`config.mk`:
```
export PLATFORM = asap7
export DESIGN_NAME = clk_en_sched
export DESIGN_NICKNAME = d
export VERILOG_FILES = /design/src/rtl/clk_en_sched_pkg.sv /design/src/rtl/clk_en_sched_en_prescaler.sv /design/src/rtl/clk_en_sched.sv
export SDC_FILE = /design/constraint.sdc
export NUM_CORES = 1
export LEC_CHECK = 0
export ABC_CLOCK_PERIOD_IN_PS = 570
export BUFFER_PORTS_ARGS = -buffer_cell BUFx2_ASAP7_75t_R
export CORE_UTILIZATION = 60
export CORNER = BC
export CTS_CLUSTER_DIAMETER = 20
export CTS_CLUSTER_SIZE = 30
export DETAILED_ROUTE_END_ITERATION = 10
export PLACE_DENSITY = 0.93
export SYNTH_ARGS = -nofsm -noshare
export SYNTH_HDL_FRONTEND = slang
export SYNTH_SLANG_ARGS = --single-unit
```
`constraint.sdc`:
```
# times in ps, capacitances in fF
create_clock -name clk -period 570 [get_ports clk]
set_input_delay 28.5 -clock clk [delete_from_list [all_inputs] [get_ports clk]]
set_output_delay 28.5 -clock clk [all_outputs]
set_load 0.5 [all_outputs]
```
`src/rtl/clk_en_sched_pkg.sv`:
```
// -----------------------------------------------------------------------------
// clk_en_sched_pkg
// Shared definitions for the clock-enable scheduler: default widths, FSM state
// encoding (which doubles as the externally visible mode code) and a small
// helper that identifies the states in which enables are paced by the
// prescaler.
// -----------------------------------------------------------------------------
package clk_en_sched_pkg;

    // Default parameter values for the scheduler.
    localparam int CNT_W_DEF = 16;  // issued-enable counter width
    localparam int LEN_W_DEF = 8;   // burst length width
    localparam int DIV_W_DEF = 4;   // prescaler select width

    // State encoding equals the mode code on the output port, so the state
    // register can drive the mode output directly.
    typedef enum logic [1:0] {
        ST_IDLE  = 2'b00,
        ST_STEP  = 2'b01,
        ST_RUN   = 2'b10,
        ST_BURST = 2'b11
    } state_e;

    localparam logic [1:0] MODE_IDLE  = 2'b00;
    localparam logic [1:0] MODE_STEP  = 2'b01;
    localparam logic [1:0] MODE_RUN   = 2'b10;
    localparam logic [1:0] MODE_BURST = 2'b11;

    // RUN and BURST space their enables with the prescaler; STEP does not.
    function automatic logic is_paced(input state_e s);
        return (s == ST_RUN) || (s == ST_BURST);
    endfunction

endpackage

```
`src/rtl/clk_en_sched_en_prescaler.sv`:
```
// -----------------------------------------------------------------------------
// en_prescaler
// Programmable divide-by-(d+1) strobe generator used to space RUN/BURST
// enables.
//
// Ports:
//   clk   in   system clock
//   rst   in   asynchronous active-low reset
//   clr   in   restart: latch d and restart the count from this cycle
//   d     in   divide select D (sampled only while clr is high)
//   tick  out  look-ahead strobe: high in the cycle *before* each period
//              boundary, so the consumer can register its enable and still
//              land the pulse on the boundary. With clr in cycle N, tick is
//              high in cycles N+D, N+D+(D+1), ...; the registered pulse then
//              appears in N+1+D+k(D+1).
// -----------------------------------------------------------------------------
module en_prescaler
    import clk_en_sched_pkg::*;
#(
    parameter int DIV_W = DIV_W_DEF
) (
    input  logic             clk,
    input  logic             rst,
    input  logic             clr,
    input  logic [DIV_W-1:0] d,
    output logic             tick
);

    logic [DIV_W-1:0] r_cnt;       // cycles left until the next boundary
    logic [DIV_W-1:0] r_d;         // latched divide select
    logic [DIV_W-1:0] w_cnt_next;
    logic [DIV_W-1:0] w_d_next;

    // Down-counter reloads from the latched D at zero instead of wrapping,
    // so it never underflows.
    always_comb begin
        // NOTE: every combinational output gets a default first so no path
        // leaves it unassigned, which would otherwise infer a latch.
        w_cnt_next = r_cnt;
        w_d_next   = r_d;
        if (clr) begin
            w_cnt_next = d;
            w_d_next   = d;
        end else if (r_cnt == '0) begin
            w_cnt_next = r_d;
        end else begin
            w_cnt_next = r_cnt - 1'b1;
        end
    end

    assign tick = (w_cnt_next == '0);

    always_ff @(posedge clk or negedge rst) begin
        if (!rst) begin
            // NOTE: non-blocking assignments for all state so every register
            // samples pre-edge values regardless of statement order.
            r_cnt <= '0;
            r_d   <= '0;
        end else begin
            r_cnt <= w_cnt_next;
            r_d   <= w_d_next;
        end
    end

endmodule

```
`src/rtl/clk_en_sched.sv`:
```
// -----------------------------------------------------------------------------
// clk_en_sched
// Clock-enable scheduler for a downstream datapath. Issues single-step,
// free-running or fixed-length bursts of one-cycle enables, with RUN/BURST
// enables spaced D+1 cycles apart by the en_prescaler sub-module.
//
// Ports:
//   clk        in   system clock
//   rst        in   asynchronous active-low reset
//   step_req   in   pulse: issue exactly one enable
//   run_req    in   pulse: free-run enables every D+1 cycles
//   burst_req  in   pulse: issue burst_len enables every D+1 cycles
//   stop_req   in   pulse: abort RUN or BURST
//   burst_len  in   burst length L, sampled with burst_req (0 = ignore)
//   div_sel    in   prescaler D, sampled on RUN/BURST entry
//   clk_en     out  registered one-cycle enable
//   busy       out  registered, high whenever not IDLE
//   mode       out  registered state code (00 IDLE,01 STEP,10 RUN,11 BURST)
//   en_count   out  number of clk_en pulses issued since reset (wraps)
// -----------------------------------------------------------------------------
module clk_en_sched
    import clk_en_sched_pkg::*;
#(
    parameter int CNT_W = CNT_W_DEF,
    parameter int LEN_W = LEN_W_DEF,
    parameter int DIV_W = DIV_W_DEF
) (
    input  logic             clk,
    input  logic             rst,
    input  logic             step_req,
    input  logic             run_req,
    input  logic             burst_req,
    input  logic             stop_req,
    input  logic [LEN_W-1:0] burst_len,
    input  logic [DIV_W-1:0] div_sel,
    output logic             clk_en,
    output logic             busy,
    output logic [1:0]       mode,
    output logic [CNT_W-1:0] en_count
);

    state_e           r_state;
    state_e           w_state_next;
    logic             r_clk_en;
    logic             r_busy;
    logic [LEN_W-1:0] r_remain;      // enables still owed in the current burst
    logic [LEN_W-1:0] w_remain_next;
    logic [CNT_W-1:0] r_en_count;
    logic             w_clr;
    logic             w_tick;
    logic             w_en_next;

    en_prescaler #(
        .DIV_W (DIV_W)
    ) u_prescaler (
        .clk  (clk),
        .rst  (rst),
        .clr  (w_clr),
        .d    (div_sel),
        .tick (w_tick)
    );

    always_comb begin
        w_state_next  = r_state;
        w_remain_next = r_remain;
        w_clr         = 1'b0;

        case (r_state)
            ST_IDLE: begin
                // Priority step > burst > run; stop has nothing to abort here.
                if (step_req) begin
                    w_state_next = ST_STEP;
                end else if (burst_req && (burst_len != '0)) begin
                    w_state_next  = ST_BURST;
                    w_remain_next = burst_len;
                    w_clr         = 1'b1;
                end else if (run_req) begin
                    w_state_next = ST_RUN;
                    w_clr        = 1'b1;
                end
            end

            ST_STEP: begin
                w_state_next = ST_IDLE;
            end

            ST_RUN: begin
                if (stop_req) begin
                    w_state_next = ST_IDLE;
                end
            end

            ST_BURST: begin
                if (stop_req) begin
                    w_state_next  = ST_IDLE;
                    w_remain_next = '0;
                end else if (r_clk_en) begin
                    // The pulse being issued now is the last one owed: leave
                    // next cycle. The <= 1 compare keeps the counter from
                    // ever wrapping below zero.
                    if (r_remain <= LEN_W'(1)) begin
                        w_state_next  = ST_IDLE;
                        w_remain_next = '0;
                    end else begin
                        w_remain_next = r_remain - 1'b1;
                    end
                end
            end

            default: begin
                w_state_next = ST_IDLE;
            end
        endcase

        // clk_en is decided from the *next* state, so a stop or burst end
        // suppresses a pulse that the prescaler would have produced.
        w_en_next = (w_state_next == ST_STEP) ||
                    (is_paced(w_state_next) && w_tick);
    end

    always_ff @(posedge clk or negedge rst) begin
        if (!rst) begin
            r_state    <= ST_IDLE;
            r_clk_en   <= 1'b0;
            r_busy     <= 1'b0;
            r_remain   <= '0;
            r_en_count <= '0;
        end else begin
            r_state  <= w_state_next;
            r_clk_en <= w_en_next;
            r_busy   <= (w_state_next != ST_IDLE);
            r_remain <= w_remain_next;
            if (r_clk_en) begin
                r_en_count <= r_en_count + 1'b1;
            end
        end
    end

    assign clk_en   = r_clk_en;
    assign busy     = r_busy;
    assign mode     = r_state;
    assign en_count = r_en_count;

endmodule
```
## Word level (Yosys, flattened, before mapping)

Index checks and enable logic that the tools add are counted.

- $lt $le $gt $ge: 1
- Mux-type cells: 20
- Multipliers: 0
- Equality and inequality tests: 9
- Reductions and logical operators: 11
- Bitwise gates (word level): 0
- Add/sub/neg operators: 3
- Shifts and indexed selects: 0
- Divide/modulo/power cells: 0

Operators with widths:

| kind | number |
|---|---|
| 8-bit 2-to-1 mux | 5 |
| 16-bit by 1-bit adder with 16-bit output, second input constant | 1 |
| 8-bit one-hot mux with 2 select lines | 1 |
| 2-bit 2-to-1 mux | 7 |
| 2-bit == test, second input constant | 4 |
| 8-bit by 1-bit <= comparator with 1-bit output, second input constant | 1 |
| 4-bit logical NOT | 2 |
| 4-bit 2-to-1 mux | 2 |
| 2-bit one-hot mux with 4 select lines | 1 |
| 8-bit nonzero test | 1 |
| 8-bit by 1-bit subtractor with 8-bit output, second input constant | 1 |
| 2-bit by 1-bit == test with 1-bit output, second input constant | 2 |
| 1-bit 2-to-1 mux | 4 |
| 2-bit != test, second input constant | 2 |
| 4-bit AND reduction | 1 |
| 2-bit nonzero test | 2 |
| 4-bit by 1-bit subtractor with 4-bit output, second input constant | 1 |
| 3-bit != test, second input constant | 1 |
| 1-bit logical AND | 2 |
| 2-bit logical NOT | 1 |
| 1-bit logical OR | 2 |

- Bits of input ports: 18
- Logic and storage cells: 51
- Register bits after elaboration: 36
- Memory bits (read-only): 0
- Output and inout bits: 20
- RAM bits: 0
- Latch bits: 0
- Memories: 0

## Depth between registers and ports, before layout

- Word-level depth: 9
- Gate-level depth with buffers: 7
- Mapped depth without buffers: 5

## Modules after synthesis

A second synthesis with hierarchy kept.

- Cells, all modules: 187
- Area, all modules: 27.702 µm²

By module, submodules not included:

| module | seq. area each (µm²) | cells an instance | times used | area an instance (µm²) |
|---|---|---|---|---|
| clk_en_sched | 10.614 | 144 | 1 | 21.316 |
| en_prescaler | 3.033 | 43 | 1 | 6.386 |

## Worst setup path after synthesis

No wires, ideal clock.

- Path type: register to register
- Start point: register r_clk_en, in the netlist clk_en
- End point: register r_en_count[15], in the netlist en_count[15]
- Slack: 347.2 ps
- Data required time: 554.8 ps
- Stages on the path, launching flop included: 6
- Path buffers: 0
- Clock period less this slack: 222.8 ps
- Arrival: 207.6 ps
- Cell sequence: DFFASRHQNx1 -> OR5x1 -> OR5x1 -> OR4x1 -> OR3x1 -> XNOR2x1

RTL lines:

| element | line | RTL |
|---|---|---|
| start: declaration | clk_en_sched.sv:44 | `logic r_clk_en;` |
| start signal: assignment | clk_en_sched.sv:130 | `r_clk_en <= w_en_next;` |
| end signal: assignment | clk_en_sched.sv:134 | `r_en_count <= r_en_count + 1'b1;` |
| end: declaration | clk_en_sched.sv:48 | `logic [CNT_W-1:0] r_en_count;` |

==> out/metrics.cfg <==
[logic_synthesis]
synthAdderAreaFrac_pct=0
synthXorXnorAreaFrac_pct=7.62
ys_seq_area_share_pct=49.5
synth_cells=182
synth-async-reset-ratio_pct=100
ys.flop_type=DFFASRHQNx1
avgSynthCellArea_sq_um=0.151
synth_cell_types=27
syn-cell-area_sq_um=27.6
ys_warn_count=1
synth_seq_cells=36
synth_comb_area_leader=compound AO/OA/AOI/OAI gates
synth_compound_area_share_pct=21.0
yosys.area_share.simple_pct=16.3

[placement]
portBuffers=37
place.gp.congestion=0.522
dp_hpwl_microns=378
place_area_sq_um=33.0

[setup_path]
rr_worst_depth=5
cp_slowest_cell=DFFASRHQNx1
cp_cell_sequence=OR5x1 -> OR5x1 -> OR4x1 -> OR3x1 -> XNOR2x1
end_kind=flop
crit_buf_inv=0
crit_top_cell=OR5x1
worstPathRequired_ps=596
critical_path.max_fanout=5
crit_family=simple AND/OR/NAND/NOR gates
r2r_slack_ps=337
crit_arrival_ps=259
r2r-end=en_count[15]
crit_path_start_kind=flop
slowest_delay_ps=53
worstSetupPathType=flop to flop
r2r_start=clk_en

[floorplan]
dieArea_sq_um=77.1
io_pins=38
die_w_microns=8.78
core_area_sq_um=43.7
row_count=24
initial_core_util_pct=63.0
die_h_microns=8.78

[cells_and_area]
nNetsFinal=276
final_area_sq_um=33.7
final_common_cell=BUFx2
multi_input_area_sq_um=12.4
most-common-layout-cells=BUFx2, DFFASRHQNx1, TIEHIx1
fill_cells=229
final_layout_size_suffix_gt1_share_pct=29.3
seqCellArea_sq_um=13.6
area_growth_pct=22.3
antennaDiodeCount=0

[drt]
drt_iter0_markers=45
routed_wl_microns=482
wl_m4_microns=57
vias=1904
wirelength_m2_microns=153
viasPerCell=6.20
first_pass_iters=4
wl_m3_microns=248
wl_per_cell_microns=1.57
drc=0
postRouteAntennaNets=0

[grt]
grt_use_total_pct=8.17
overflow=0
grt_start_max_net_pins=37
grt_pass1_wl_microns=807
grt_pass1_vias=1867

[power_and_ir_drop]
power-per-cell-area_nw_per_um2=11800
leakagePower_nw=15.3
vdd_drop_max_mv=2.46

[clock_network]
postCtsSetupRepairBufs=0
clk_latency_ps=39
cts_tree=built
cts-root-buf=BUFx2
clockBufferDepth=2
cts_buffers=5
ctsHoldBuffers=0
cts_sinks=36
post_cts_resized=0
path_clk_slew_ps=25
htreeDepth=2

[sta]
tightest_slew_ps=111
max_freq_ghz=4.30
rsz0062_at_grt=false
maxSlewHeadroom_pct=65.3
setup_viol=0
fin_crit_ps=233
fin_crit_sh_pct=40.8
final-max-slew-violation-count=0
fin_worst_skew_ps=4.12
hold_violations=0
fin_setup_tns_ps=0

[job]
drv_cap=0

[hold_path]
min_from=burst_len[7]
hold_path_end=r_remain[7]
hold_depth=2
holdCritPathClass=input port to flop

[run_status]
status=complete, no violations

==> power by group <==
part	switching, mW	internal, mW	total (mW)
clock	0.0320	0.0269	0.0589
sequential	0.0379	0.132	0.170
combinational	0.0812	0.0894	0.171
total	0.151	0.248	0.399
==> how the worst max path moves through the flow <==
stage                     startpoint      endpoint  cells past startpoint
final                         clk_en  en_count[15]                      5
after global routing          clk_en  en_count[15]                      5
after CTS                     clk_en  en_count[15]                      5
after detailed placement      clk_en  en_count[15]                      5
after global placement        clk_en  en_count[15]                      5
after floorplan               clk_en  en_count[15]                      5
==> per-stage QoR <==
step                      power, mW  instances  hold slack [ps]  worst slack (ps)  utilization, %
after floorplan               0.309        217             11.6               347               -
after global placement        0.339        299             39.3               343            75.4
after detailed placement      0.343        299             40.2               340            75.4
after CTS                     0.400        307             3.18               337            77.1
after global routing          0.412        307             1.95               333            77.1
final                         0.399        307             2.51               337            77.1
==> area by class of cell <==
cell class                      instances  area share [%]
Timing Repair Buffer                   37            8.00
Multi-Input combinational cell        113            36.7
Clock inverter                          1           0.216
Sequential cell                        36            40.5
Tap cell                               48            4.15
Clock buffer                            7            1.99
Inverter                               29            3.76
Tie cell                               36            4.67
==> registers in the layout (all words and copies together) (netlist names) <==
register,flops
u_prescaler.r_d,4
en_count,16
busy,1
clk_en,1
u_prescaler.r_cnt,4
r_remain,8
mode,2
==> kinds of logic (layout without fill, tap and decap cells) <==
logic type	Yosys count	count (layout)
AO/OA/AOI/OAI	51	51
flip-flops	36	36
XOR/XNOR	13	13
buffers and inverters	32	74
other	1	36
AND/OR/NAND/NOR	49	49
==> routing by layer <==
| layer | GRT usage (%) | vias up | part of all wire (%) |
|---|---|---|---|
| M3 | 17.2 | 134 | 51 |
| M4 | 2.47 | 23 | 12 |
| M2 | 16.5 | 1011 | 32 |
| M7 | 0 | - | 0 |
| M5 | 3.65 | 0 | 4.8 |
| M1 | - | 736 | - |
| M6 | 0 | 0 | 0 |
==> cell usage after synthesis, drive strengths merged, types with 4 or more instances <==
cell | count | share of area, %
OR2 | 6 | 1.9
OA211 | 4 | 1.7
OAI21 | 8 | 3.4
NOR2 | 7 | 2.2
AO21 | 13 | 4.1
AND2 | 5 | 1.6
DFFASRHQN | 36 | 49
OR3 | 11 | 3.5
NAND2 | 5 | 1.6
AOI21 | 9 | 3.8
AO22 | 6 | 2.9
AND3 | 6 | 1.9
INV | 29 | 4.6
XNOR2 | 11 | 6.5
AO32 | 5 | 2.1
No activity file was read; power rests on OpenSTA's default activity.
